$ cat src/rtl/hamming_counter_decoder.sv
// Purpose : SECDED(16,11) receive-side decoder for the counter bus, with saturating error stats.
// Latency : 2 cycles (valid_in captured at edge N, valid_out asserted by edge N+1 after that capture).
// Backpressure: none; fully pipelined, one word per cycle, every accepted word is emitted.
//
// Ports:
//   clk, rst                 clock, synchronous active-low reset
//   valid_in, code_in        incoming code word ([0]=overall parity, [p]=Hamming position p)
//   clr_cnt                  clears corr_cnt/uncorr_cnt (wins over a same-cycle increment)
//   valid_out, data_out      corrected 11-bit counter value
//   err_corr, err_uncorr     single-error-corrected / double-error-detected flags (0 when !valid_out)
//   corr_cnt, uncorr_cnt     saturating error counters
//   locked, seq_err          sequence checker status / 1-cycle break pulse
//
// Build option: define HAMDEC_SEQ_CHECK_EN to build the +1 sequence checker;
// without it locked and seq_err are tied low.

module hamming_counter_decoder #(
    parameter int DW     = 11,
    parameter int CNT_W  = 8,
    parameter int LOCK_N = 2
) (
    input  logic             clk,
    input  logic             rst,
    input  logic             valid_in,
    input  logic [15:0]      code_in,
    input  logic             clr_cnt,
    output logic             valid_out,
    output logic [DW-1:0]    data_out,
    output logic             err_corr,
    output logic             err_uncorr,
    output logic [CNT_W-1:0] corr_cnt,
    output logic [CNT_W-1:0] uncorr_cnt,
    output logic             locked,
    output logic             seq_err
);

    // Syndrome is the XOR of the indices of every set position 1..15;
    // equivalent to the per-bit parity groups but written once.
    logic [3:0] syn;
    logic       par;

    always_comb begin
        syn = '0;
        for (int p = 1; p < 16; p++) begin
            if (code_in[p]) syn = syn ^ 4'(p);
        end
    end

    assign par = ^code_in;

    // ---------------- stage 1 ----------------
    logic        s1_vld;
    logic [15:0] s1_code;
    logic [3:0]  s1_syn;
    logic        s1_par;

    always_ff @(posedge clk) begin
        if (!rst) begin
            s1_vld  <= 1'b0;
            s1_code <= '0;
            s1_syn  <= '0;
            s1_par  <= 1'b0;
        end else begin
            s1_vld <= valid_in;
            if (valid_in) begin
                s1_code <= code_in;
                s1_syn  <= syn;
                s1_par  <= par;
            end
        end
    end

    // ---------------- decode ----------------
    // Only flip when the overall parity confirms an odd error count; a zero
    // syndrome with bad parity means the error was in code[0] itself.
    logic [15:0]   fixed;
    logic [DW-1:0] dec_data;
    logic          dec_corr;
    logic          dec_uncorr;

    always_comb begin
        fixed = s1_code;
        if (s1_par && (s1_syn != 4'd0)) fixed[s1_syn] = ~fixed[s1_syn];
    end

    assign dec_data   = {fixed[15:9], fixed[7:5], fixed[3]};
    assign dec_corr   = s1_vld & s1_par;
    assign dec_uncorr = s1_vld & ~s1_par & (s1_syn != 4'd0);

    // Parity positions carry no payload once decoded.
    logic unused_pbits;
    assign unused_pbits = ^{fixed[8], fixed[4], fixed[2:0]};

    // ---------------- stage 2 + counters ----------------
    // Counters update on the same edge that presents the word, so they
    // already include it while valid_out is high.
    always_ff @(posedge clk) begin
        if (!rst) begin
            valid_out  <= 1'b0;
            data_out   <= '0;
            err_corr   <= 1'b0;
            err_uncorr <= 1'b0;
            corr_cnt   <= '0;
            uncorr_cnt <= '0;
        end else begin
            valid_out  <= s1_vld;
            err_corr   <= dec_corr;
            err_uncorr <= dec_uncorr;
            if (s1_vld) data_out <= dec_data;

            if (clr_cnt)                             corr_cnt <= '0;
            else if (dec_corr && (corr_cnt != '1))   corr_cnt <= corr_cnt + 1'b1;

            if (clr_cnt)                             uncorr_cnt <= '0;
            else if (dec_uncorr && (uncorr_cnt != '1)) uncorr_cnt <= uncorr_cnt + 1'b1;
        end
    end

`ifdef HAMDEC_SEQ_CHECK_EN
    // ---------------- sequence checker ----------------
    typedef enum logic {UNLOCKED, LOCKED} seq_state_t;

    // match_cnt only needs to reach LOCK_N-1; the LOCK_N-th match locks instead.
    localparam int MW = (LOCK_N < 2) ? 1 : $clog2(LOCK_N);

    seq_state_t    state, state_n;
    logic [MW-1:0] match_cnt, match_n;
    logic [DW-1:0] exp_val, exp_n;
    logic          have_exp, have_n;
    logic          seq_err_n;

    always_ff @(posedge clk) begin
        if (!rst) begin
            state     <= UNLOCKED;
            match_cnt <= '0;
            exp_val   <= '0;
            have_exp  <= 1'b0;
            seq_err   <= 1'b0;
        end else begin
            state     <= state_n;
            match_cnt <= match_n;
            exp_val   <= exp_n;
            have_exp  <= have_n;
            seq_err   <= seq_err_n;
        end
    end

    always_comb begin
        state_n   = state;
        match_n   = match_cnt;
        exp_n     = exp_val;
        have_n    = have_exp;
        seq_err_n = 1'b0;
        if (s1_vld) begin
            case (state)
                UNLOCKED: begin
                    // Uncorrectable words carry no trustworthy value to train on.
                    if (!dec_uncorr) begin
                        have_n = 1'b1;
                        exp_n  = dec_data + 1'b1;
                        if (!have_exp) begin
                            match_n = '0;
                        end else if (dec_data == exp_val) begin
                            if (match_cnt == MW'(LOCK_N - 1)) begin
                                state_n = LOCKED;
                                match_n = '0;
                            end else begin
                                match_n = match_cnt + 1'b1;
                            end
                        end else begin
                            match_n = '0;
                        end
                    end
                end
                LOCKED: begin
                    if (dec_uncorr || (dec_data == exp_val)) begin
                        exp_n = exp_val + 1'b1;
                    end else begin
                        seq_err_n = 1'b1;
                        state_n   = UNLOCKED;
                        match_n   = '0;
                        exp_n     = dec_data + 1'b1;
                    end
                end
                default: state_n = UNLOCKED;
            endcase
        end
    end

    assign locked = (state == LOCKED);
`else
    assign locked  = 1'b0;
    assign seq_err = 1'b0;

    logic unused_lock_n;
    assign unused_lock_n = (LOCK_N > 0);
`endif

endmodule

$ cat config.mk
export PLATFORM = ihp-sg13g2
export DESIGN_NAME = hamming_counter_decoder
export DESIGN_NICKNAME = d
export VERILOG_FILES = /design/src/rtl/hamming_counter_decoder.sv
export SDC_FILE = /design/constraint.sdc
export NUM_CORES = 1
export LEC_CHECK = 0
export BUFFER_PORTS_ARGS = -buffer_cell sg13g2_buf_2
export CAP_MARGIN = 25
export CORE_MARGIN = 35
export CORE_UTILIZATION = 40
export DETAILED_ROUTE_END_ITERATION = 8
export GPL_ROUTABILITY_DRIVEN = 0
export PLACE_DENSITY_LB_ADDON = 0.05
export SLEW_MARGIN = 5
export SYNTH_ARGS = -nofsm -noshare
export SYNTH_HDL_FRONTEND = slang
export SYNTH_SLANG_ARGS = --single-unit
$ cat constraint.sdc
create_clock -name clk -period 2.1 [get_ports clk]
set_input_delay 0.42 -clock clk [delete_from_list [all_inputs] [get_ports clk]]
set_output_delay 0.42 -clock clk [all_outputs]
set_load 0.005 [all_outputs]
Yosys cells after proc, flatten, opt, wreduce, memory -nomap -nowiden
Cells that the tools add are included.

Bitwise gates (word level): 20. Muxes and demuxes: 21. Reduce and logical (&&, ||, !) cells: 7. Order comparisons: 2. $add $sub $neg: 2. Equality and inequality tests: 2.

Operators by type and width (count): two-way mux 4 bit (8); adder 8 x 1 -> 8 bit (second input constant) (2); bitwise mux 16 bit (1); two-way mux 16 bit (1); != test 8 bit (second input constant) (2); parity 16 bit (1); two-way mux 3 bit (4); inverter 2 bit (6); inverter 3 bit (4); less-than comparator 4 x 5 -> 1 bit (second input constant) (1); binary-select mux 1 bit (select 4 bit) (1); demux 1 bit (select 4 bit) (1); greater-or-equal comparator 4 x 1 -> 1 bit (second input constant) (1); logical AND 1 bit (4); two-way mux 2 bit (2); inverter 4 bit (1); nonzero test 4 bit (1); AND 1 bit (3); two-way mux 1 bit (3); inverter 1 bit (3); inverter 1 bit (first input constant) (3); OR reduction 2 bit (1).

Bits of input ports: 20. Output and inout port bits: 32. Register bits: 52. Logic and storage cells: 64.

Logic depth before layout (Yosys ltp)
Gate-level depths: netlist of run 1.

Depth after elaboration: 26. Depth in mapped cells: 6. Mapped depth without buffers: 5.

Worst setup path before layout of run 1
No wires, ideal clock.

Path type: input-to-reg. Start: in code_in[15]. End: reg s1_par. Stages: 5. Path slack: 1.005 ns. Buffers on the path: 0. Library setup time: 0.128 ns. Required time: 1.972 ns. Data arrival time: 0.967 ns. Path through: xor2_1 > xnor2_1 > xnor2_1 > xnor2_1 > a21oi_1.

Longest elaborated chain between the ends: 1.

RTL lines: start, declared (line 25) `input logic [15:0] code_in,`; parity 16 bit (line 49) `assign par = ^code_in;`; end signal, assigned (line 68) `s1_par <= par;`; end, declared (line 55) `logic s1_par;`.

Every way passes these cells. A chain may end at the register's enable or synchronous reset.

==> results.json, run 1 <==
{
  "postCtsHoldBufs": 0,
  "fin_util_pct": 49.7,
  "io_pins": 52,
  "rsz0062_at_grt": "false",
  "post_synth_num_cell_types": 29,
  "overflow": 0,
  "seqCellArea_sq_um": 2300,
  "cts_made_buffers": 9,
  "synth_most_common_cell": "dfrbpq_1",
  "nFillCells": 649,
  "slew_violations": 0,
  "tightestPinTransition_ns": 0.265,
  "syn_inst": 247,
  "critPathCaptureType": "register",
  "antenna_found_initial": 0,
  "ir_worst_vdd_mv": 3.02,
  "synth_area_sq_um": 4490,
  "ys.flop_type": "dfrbpq_1",
  "post_drt_via_cell_ratio": 4.99,
  "r2r-start": "s1_vld$_SDFF_PN0_",
  "worst_slack_ns": 0.951,
  "drc": 0,
  "dr_total_vias": 1757,
  "yosysTopAreaCellShare_pct": 51.3,
  "finalClockSkew_ns": 0.00236,
  "die_h_um": 176,
  "dpl.hpwl_mm": 6.76,
  "drv_fanout": 0,
  "grt_pass1_wl_mm": 12.8,
  "die_w_um": 176,
  "io_buffers": 49,
  "yosys.area.top_type": "dfrbpq_1",
  "htreeDepth": 3,
  "ys_ff_latch": 47,
  "cp_data_required_time_ns": 2.21,
  "post_cts.repair.setup_buffers": 0,
  "cts-root-buf": "buf_4",
  "num_tap_cells": 0,
  "cp-start-kind": "register",
  "clkSinkCount": 47,
  "min_path_type": "register to register",
  "place_ws_ns": 0.793,
  "cts_tree": "done",
  "synth_area_per_cell_sq_um": 18.2,
  "core_area_sq_um": 10800,
  "grtUsageTotal_pct": 3.75,
  "place_inst": 342,
  "total_power_mw": 1.84,
  "fin_nets": 373,
  "max_freq_mhz": 871,
  "final-hold-violation-count": 0,
  "grt_start_max_net_pins": 9,
  "clk_latency_ns": 0.23,
  "r2r_end": "data_out[7]$_SDFFE_PN0P_",
  "setup_viol": 0,
  "drive_gt1_share_pct": 18.5,
  "path_clk_slew_ns": 0.04,
  "reg2reg_depth": 6,
  "firstDrtPassIters": 4,
  "layout_min_cycle_time_ns": 1.15,
  "hold_end": "corr_cnt[0]$_SDFFE_PP0P_",
  "finalSetupTns_ns": 0,
  "cts_buffer_depth": 2,
  "slew_headroom_pct": 89.4,
  "start_util_pct": 41.6,
  "area_growth_pct": 19.5,
  "yosys-top-cells-count": "dfrbpq_1, xnor2_1, nor2_1, a21oi_1, and2_1",
  "hold_path_depth": 2,
  "p_per_area_nw_per_um2": 342,
  "drt-total-wl_mm": 8.21,
  "netlist_top_cells_area": "dfrbpq_1, xnor2_1, a21oi_1",
  "fin_crit_sh_pct": 54.7,
  "stdcell_count": 352,
  "ys_seq_area_share_pct": 51.3,
  "ctsResizeCount": 0,
  "crit_type": "register to register",
  "avgRoutedWirePerCell_um": 23.3,
  "total_leakage_power_nw": 357,
  "drtIter0Drc": 74,
  "status": "completed",
  "yosys_warnings": 1,
  "grt_pass1_vias": 1920,
  "cp_max_fo": 8,
  "antenna_cells": 0,
  "reg2reg_slack_ns": 0.95,
  "ant_nets": 0,
  "cp.arrival_ns": 1.26,
  "hold_start": "corr_cnt[0]$_SDFFE_PP0P_",
  "rows": 27,
  "multi_input_area_sq_um": 2010,
  "maxCapViolCount": 0,
  "die_area_sq_um": 30900
}
report_power, final:
part           switching (mW)  total (mW)  internal (mW)
combinational           0.103       0.203          0.100
sequential             0.0226        1.28           1.26
clock                   0.191       0.350          0.159
total                   0.316        1.84           1.52
cells in the final DEF (no fill, tap or decap), types with 12 or more instances in the layout:
| cell type | count |
|---|---|
| buf_1 | 13 |
| tiehi | 47 |
| xnor2_1 | 34 |
| nor2_1 | 26 |
| a21oi_1 | 24 |
| dfrbpq_1 | 47 |
| buf_2 | 49 |
| o21ai_1 | 14 |
| mux2_1 | 12 |
| and2_1 | 18 |
registers in the layout, summed over array words and instances, names as in the netlist:
name,count
s1_vld,1
err_corr,1
corr_cnt,8
s1_syn,4
valid_out,1
uncorr_cnt,8
data_out,11
s1_code,11
err_uncorr,1
s1_par,1
logic make-up after synthesis:
| logic type | after synthesis | share of synthesized area (%) |
|---|---|---|
| flip-flops | 47 | 51.3 |
| XOR/XNOR | 45 | 14.6 |
| AND/OR/NAND/NOR | 86 | 17.8 |
| AO/OA/AOI/OAI | 38 | 7.69 |
| other | 2 | 0.324 |
| buffers and inverters | 17 | 3.48 |
| multiplexers | 12 | 4.85 |
routing by layer:
layer / vias up / GRT usage [%] / wire length, um / part of all wire (%)
Metal3: 4 / 6.82 / 4140 / 50
Metal1: 1012 / - / - / -
Metal4: 0 / 0 / 8 / 0.097
Metal5: - / 0 / 0 / 0
Metal2: 741 / 8.28 / 4060 / 49
worst max-delay path by stage:
stage	startpoint	endpoint	slack (ns)	cells past startpoint
2_1_floorplan	code_in[15]	s1_par$_SDFFE_PN0P_	1.01	5
3_3_place_gp	code_in[15]	s1_par$_SDFFE_PN0P_	0.79	6
3_5_place_dp	code_in[15]	s1_par$_SDFFE_PN0P_	0.79	6
4_1_cts	s1_vld$_SDFF_PN0_	data_out[5]$_SDFFE_PN0P_	0.93	6
5_1_grt	s1_vld$_SDFF_PN0_	data_out[4]$_SDFFE_PN0P_	0.83	6
6_report	s1_vld$_SDFF_PN0_	data_out[7]$_SDFFE_PN0P_	0.95	6
worst max-delay path, stage by stage (launching register included):
cell	delay, ns
dfrbpq_1	0.20
buf_1	0.17
buf_1	0.19
buf_1	0.16
buf_1	0.16
o21ai_1	0.09
a21oi_1	0.06
layout make-up:
type                            instances  area share, %
Multi-Input combinational cell        181           37.5
Timing Repair Buffer                   62           10.1
Clock inverter                          1          0.102
Sequential cell                        47           42.9
Tie cell                               49           6.63
Inverter                                3          0.305
Clock buffer                            9           2.44
through the flow:
stage / cell area (sq um) / hold WS (ns)
5_1_grt: 5360 / 0.347
6_report: 5360 / 0.305
3_5_place_dp: 5230 / 0.298
3_3_place_gp: 5230 / 0.292
4_1_cts: 5360 / 0.311
2_1_floorplan: 4830 / 0.282
(Power assumes the default switching activity.)
==> run 2: changes to the inputs <==
Clock period 2.1 ns to 1.1 ns, I/O delays scaled along.
==> run 2 against run 1 <==
Net effect: sequential share of layout area down 0.88 points; clock skew up 0.0019 ns; clock power up 90%; count of clock-buffer cells in the layout unchanged; die area unchanged; highest routed layer unchanged.
==> results.json, run 2 (same netlist as run 1, synthesis figures left out) <==
{
  "grt_pass1_wl_mm": 12.7,
  "die_w_um": 176,
  "p_per_area_nw_per_um2": 641,
  "maxCapViolCount": 0,
  "ir_worst_vdd_mv": 6.10,
  "die_h_um": 176,
  "clkSinkCount": 47,
  "wl_metal2_mm": 4.09,
  "drv_fanout": 0,
  "worst_slack_ns": 0.0990,
  "antenna_cells": 0,
  "die_area_sq_um": 30900,
  "htreeDepth": 3,
  "cp.arrival_ns": 1.10,
  "area_growth_pct": 22.0,
  "drc": 0,
  "p_seq_share_pct": 69.9,
  "design_area_sq_um": 5470,
  "cts_buffer_depth": 2,
  "setup_viol": 0,
  "finalSetupTns_ns": 0,
  "postCtsHoldBufs": 0,
  "wl_metal3_mm": 4.17,
  "final_common_cell": "buf_2",
  "path_clk_slew_ns": 0.04,
  "grt_start_max_net_pins": 9,
  "antenna_found_initial": 0,
  "slew_violations": 0,
  "min_path_type": "primary input to register",
  "grtUsageTotal_pct": 3.71,
  "layout_min_cycle_time_ns": 1.00,
  "crit_buf_inv": 3,
  "grt.busiest_layer": "Metal2",
  "critPathTopFamily": "buffers and inverters",
  "cts_made_buffers": 9,
  "place_ws_ns": 0.0552,
  "stdcell_count": 364,
  "critPathMaxStageDelay_ns": 0.22,
  "path_common_cell": "buf_1",
  "clk_latency_ns": 0.22,
  "avgRoutedWirePerCell_um": 22.8,
  "start_util_pct": 41.6,
  "power_frac_comb_pct": 11.1,
  "cp-start-kind": "register",
  "nFillCells": 671,
  "num_tap_cells": 0,
  "tightestPinTransition_ns": 0.253,
  "cp_max_fo": 8,
  "rsz0062_at_grt": "true",
  "place_inst": 354,
  "dr_wl_metal4_um": 42,
  "most-common-layout-cells": "buf_2, dfrbpq_1, tiehi",
  "firstDrtPassIters": 4,
  "dr_total_vias": 1782,
  "core_area_sq_um": 10800,
  "use_metal4_pct": 0,
  "ant_nets": 0,
  "rows": 27,
  "reg.largest.list": "data_out x11, s1_code x11",
  "finalClockSkew_ns": 0.00430,
  "cts-root-buf": "buf_4",
  "final-hold-violation-count": 0,
  "cp_data_required_time_ns": 1.20,
  "p_sw_mw": 0.602,
  "grt_use_metal2_pct": 8.04,
  "drive_gt1_share_pct": 19.8,
  "p_int_mw": 2.91,
  "dpl.hpwl_mm": 6.99,
  "cp_slowest_cell": "dfrbpq_1",
  "fin_crit_sh_pct": 91.0,
  "slew_headroom_pct": 89.9,
  "path_cells": "buf_1 -> buf_1 -> buf_1 -> o21ai_1 -> a21oi_1",
  "drtIter0Drc": 46,
  "placed_cell_area_sq_um": 5320,
  "crit_type": "register to register",
  "io_buffers": 49,
  "power.share.clock_pct": 18.9,
  "status": "completed",
  "swShare_pct": 17.1,
  "cts_tree": "done",
  "critPathCaptureType": "register",
  "drt-total-wl_mm": 8.30,
  "total_leakage_power_nw": 345,
  "grt.metal3_usage_pct": 6.88,
  "overflow": 0,
  "io_pins": 52,
  "max_freq_mhz": 999,
  "post_drt_via_cell_ratio": 4.90,
  "fin_nets": 385,
  "grt_pass1_vias": 1993
}
run 2: changes by cell type in the layout (fill, tap and decap cells not counted):
cell      previous run  this run
buf_2               49        54
nor4_2               2         3
buf_1               13        20
nand2b_1             5         4
nor4_1               2         1
nand2b_2             1         2
run 2: layout make-up:
class,instances,area [sq um],area share (%)
inverter,3,16.3,0.298
clock inverter,1,5.44,0.0994
multi-input combinational,181,2030,37.1
clock buffer,9,131,2.39
tie,49,356,6.50
sequential,47,2300,42.1
timing repair buffer,74,635,11.6
run 2: path summary, 6_finish.rpt:
| check | from | to | slack [ns] | cells after the start |
|---|---|---|---|---|
| hold reg to reg | corr_cnt[0]$_SDFFE_PP0P_ | corr_cnt[0]$_SDFFE_PP0P_ | 0.30 | 2 |
| setup reg to reg | s1_vld$_SDFF_PN0_ | data_out[7]$_SDFFE_PN0P_ | 0.1 | 5 |
| setup / recovery | s1_vld$_SDFF_PN0_ | data_out[7]$_SDFFE_PN0P_ | 0.1 | 5 |
| hold / removal | rst | corr_cnt[4]$_SDFFE_PP0P_ | 0.22 | 3 |
run 2: per-stage QoR:
stage	util, %	hold slack, ns	total power, mW
after CTS	50.6	0.218	3.54
final	50.8	0.218	3.51
after global placement	49.4	0.292	2.88
after floorplan	-	0.282	2.77
after detailed placement	49.4	0.296	2.88
after global routing	50.8	0.221	3.65
run 2: worst reg2reg max path: cells and delay by family, from the launching register on:
kind | cells | stage delay [ns]
flops | 1 | 0.22
buf+inv | 3 | 0.50
compound gates | 2 | 0.17
run 2: per-layer routing:
layer / vias to the layer above / part of all wire [%]
Metal5: - / 0
Metal4: 0 / 0.51
Metal3: 8 / 50
Metal2: 736 / 49
Metal1: 1038 / -
run 2: timing repair:
action                                  CTS  global route
endpoints found under the setup margin    0             5
resized for setup                         0             3
setup buffers                             0             0
run 2: power groups by stage:
stage / Sequential (mW) / Clock (mW) / Combinational (mW)
floorplan: 2.47 / 0 / 0.298
global placement: 2.49 / 0 / 0.390
detailed placement: 2.49 / 0 / 0.393
CTS: 2.46 / 0.692 / 0.395
global route: 2.46 / 0.750 / 0.443
finish: 2.45 / 0.664 / 0.391
==> run 3: changes to the inputs <==
Settings changed: CTS_BUF_LIST set to sg13g2_buf_8.
==> run 3 against run 2 <==
Net effect: power grew 10%; utilization up 0.76 points; register-to-register slack hardly changed; clock power rose by 52%; via count shrank 0.17%; count of clock-buffer cells in the layout stayed put; first-iteration DRC count grew 30%; sequential share of layout area down 0.62 points; critical path depth stayed put; die area unchanged; sequential power about the same; maximum frequency grew 0.26%.
==> results.json, run 3 (same netlist as run 1, synthesis figures left out) <==
{
  "r2r-start": "s1_vld$_SDFF_PN0_",
  "cp.arrival_ns": 1.05,
  "min_path_type": "primary input to register",
  "num_tap_cells": 0,
  "wl_metal2_mm": 4.12,
  "ant_nets": 0,
  "start_util_pct": 41.6,
  "post_drt_via_cell_ratio": 4.89,
  "finalClockSkew_ns": 0.00206,
  "dr_total_vias": 1779,
  "dpl.hpwl_mm": 6.99,
  "worst_slack_ns": 0.102,
  "drtIter0Drc": 60,
  "die_w_um": 176,
  "ir_worst_vdd_mv": 5.39,
  "grt_pass1_wl_mm": 12.8,
  "most-common-layout-cells": "buf_2, dfrbpq_1, tiehi",
  "wl_metal3_mm": 4.15,
  "cts_buffer_depth": 2,
  "crit_type": "register to register",
  "grt_pass1_vias": 1986,
  "overflow": 0,
  "grt_start_max_net_pins": 9,
  "drv_fanout": 0,
  "slew_headroom_pct": 89.8,
  "dr_wl_metal4_um": 80,
  "fin_nets": 385,
  "rows": 27,
  "antenna_found_initial": 0,
  "reg2reg_depth": 5,
  "area_growth_pct": 23.9,
  "cp_data_required_time_ns": 1.15,
  "hold_start": "rst",
  "antenna_cells": 0,
  "place_ws_ns": 0.0552,
  "io_pins": 52,
  "drt-total-wl_mm": 8.36,
  "status": "completed",
  "grtUsageTotal_pct": 3.76,
  "p_per_area_nw_per_um2": 696,
  "clk_latency_ns": 0.17,
  "htreeDepth": 3,
  "fin_crit_sh_pct": 90.8,
  "die_h_um": 176,
  "avgRoutedWirePerCell_um": 23.0,
  "cp_max_fo": 8,
  "rsz0062_at_grt": "false",
  "core_area_sq_um": 10800,
  "place_inst": 354,
  "final_common_cell": "buf_2",
  "io_buffers": 49,
  "cts-root-buf": "buf_8",
  "drive_gt1_share_pct": 19.8,
  "post_cts.repair.setup_buffers": 0,
  "tightestPinTransition_ns": 0.256,
  "layout_min_cycle_time_ns": 0.998,
  "cp-start-kind": "register",
  "nFillCells": 661,
  "hold_path_depth": 3,
  "firstDrtPassIters": 4,
  "critPathCaptureType": "register",
  "path_clk_slew_ns": 0.03,
  "hold_end": "corr_cnt[4]$_SDFFE_PP0P_",
  "die_area_sq_um": 30900,
  "final-hold-violation-count": 0,
  "total_leakage_power_nw": 344,
  "postCtsHoldBufs": 0,
  "reg.largest.list": "data_out x11, s1_code x11",
  "cts_made_buffers": 9,
  "finalSetupTns_ns": 0,
  "cts_tree": "done",
  "drc": 0,
  "setup_viol": 0,
  "fin_util_pct": 51.5,
  "maxCapViolCount": 0,
  "reg2reg_slack_ns": 0.10,
  "clkSinkCount": 47,
  "max_freq_mhz": 1000,
  "slew_violations": 0,
  "r2r_end": "data_out[7]$_SDFFE_PN0P_",
  "stdcell_count": 364
}
-- run 3: layout make-up --
type / count / area (sq um) / share of cell area [%]
Inverter: 3 / 16.3 / 0.294
Clock inverter: 1 / 5.44 / 0.0980
Clock buffer: 9 / 212 / 3.82
Sequential cell: 47 / 2300 / 41.4
Multi-Input combinational cell: 181 / 2030 / 36.5
Timing Repair Buffer: 74 / 635 / 11.4
Tie cell: 49 / 356 / 6.40
-- run 3: per-stage QoR --
step | area, sq um | hold WS, ns | power (mW)
2_1_floorplan | 4830 | 0.282 | 2.77
3_3_place_gp | 5320 | 0.292 | 2.88
3_5_place_dp | 5320 | 0.296 | 2.88
4_1_cts | 5540 | 0.275 | 3.91
5_1_grt | 5560 | 0.288 | 4.02
6_report | 5560 | 0.273 | 3.86
-- run 3: power breakdown --
| part | internal (mW) | switching (mW) |
|---|---|---|
| logic | 0.198 | 0.193 |
| clock network | 0.604 | 0.405 |
| registers | 2.42 | 0.0479 |
-- run 3: timing repair --
item                                    in CTS  in global routing
endpoints found under the setup margin       0                  4
resized for setup                            0                  3
endpoints found under the hold margin        0                  0
-- run 3: worst max-delay path by stage --
stage | start | end | slack, ns | cells past startpoint
2_1_floorplan | uncorr_cnt[2]$_SDFFE_PP0P_ | uncorr_cnt[5]$_SDFFE_PP0P_ | 0.17 | 5
3_3_place_gp | code_in[3] | s1_syn[0]$_SDFFE_PN0P_ | 0.08 | 6
3_5_place_dp | code_in[13] | s1_par$_SDFFE_PN0P_ | 0.06 | 6
4_1_cts | uncorr_cnt[3]$_SDFFE_PP0P_ | uncorr_cnt[7]$_SDFFE_PP0P_ | 0.07 | 4
5_1_grt | uncorr_cnt[0]$_SDFFE_PP0P_ | uncorr_cnt[5]$_SDFFE_PP0P_ | 0.003 | 5
6_report | s1_vld$_SDFF_PN0_ | data_out[7]$_SDFFE_PN0P_ | 0.10 | 5
-- run 3: routing by layer --
metal	GRT usage, %	share of wire [%]	up-vias
Metal3	6.88	50	13
Metal5	0	0	-
Metal1	-	-	1037
Metal2	8.25	49	729
Metal4	0	0.96	0
-- run 3: critical path, cell delays in order (launching register included) --
cell	delay, ns
dfrbpq_1	0.21
buf_1	0.18
buf_1	0.16
buf_1	0.16
o21ai_1	0.10
a21oi_1	0.07
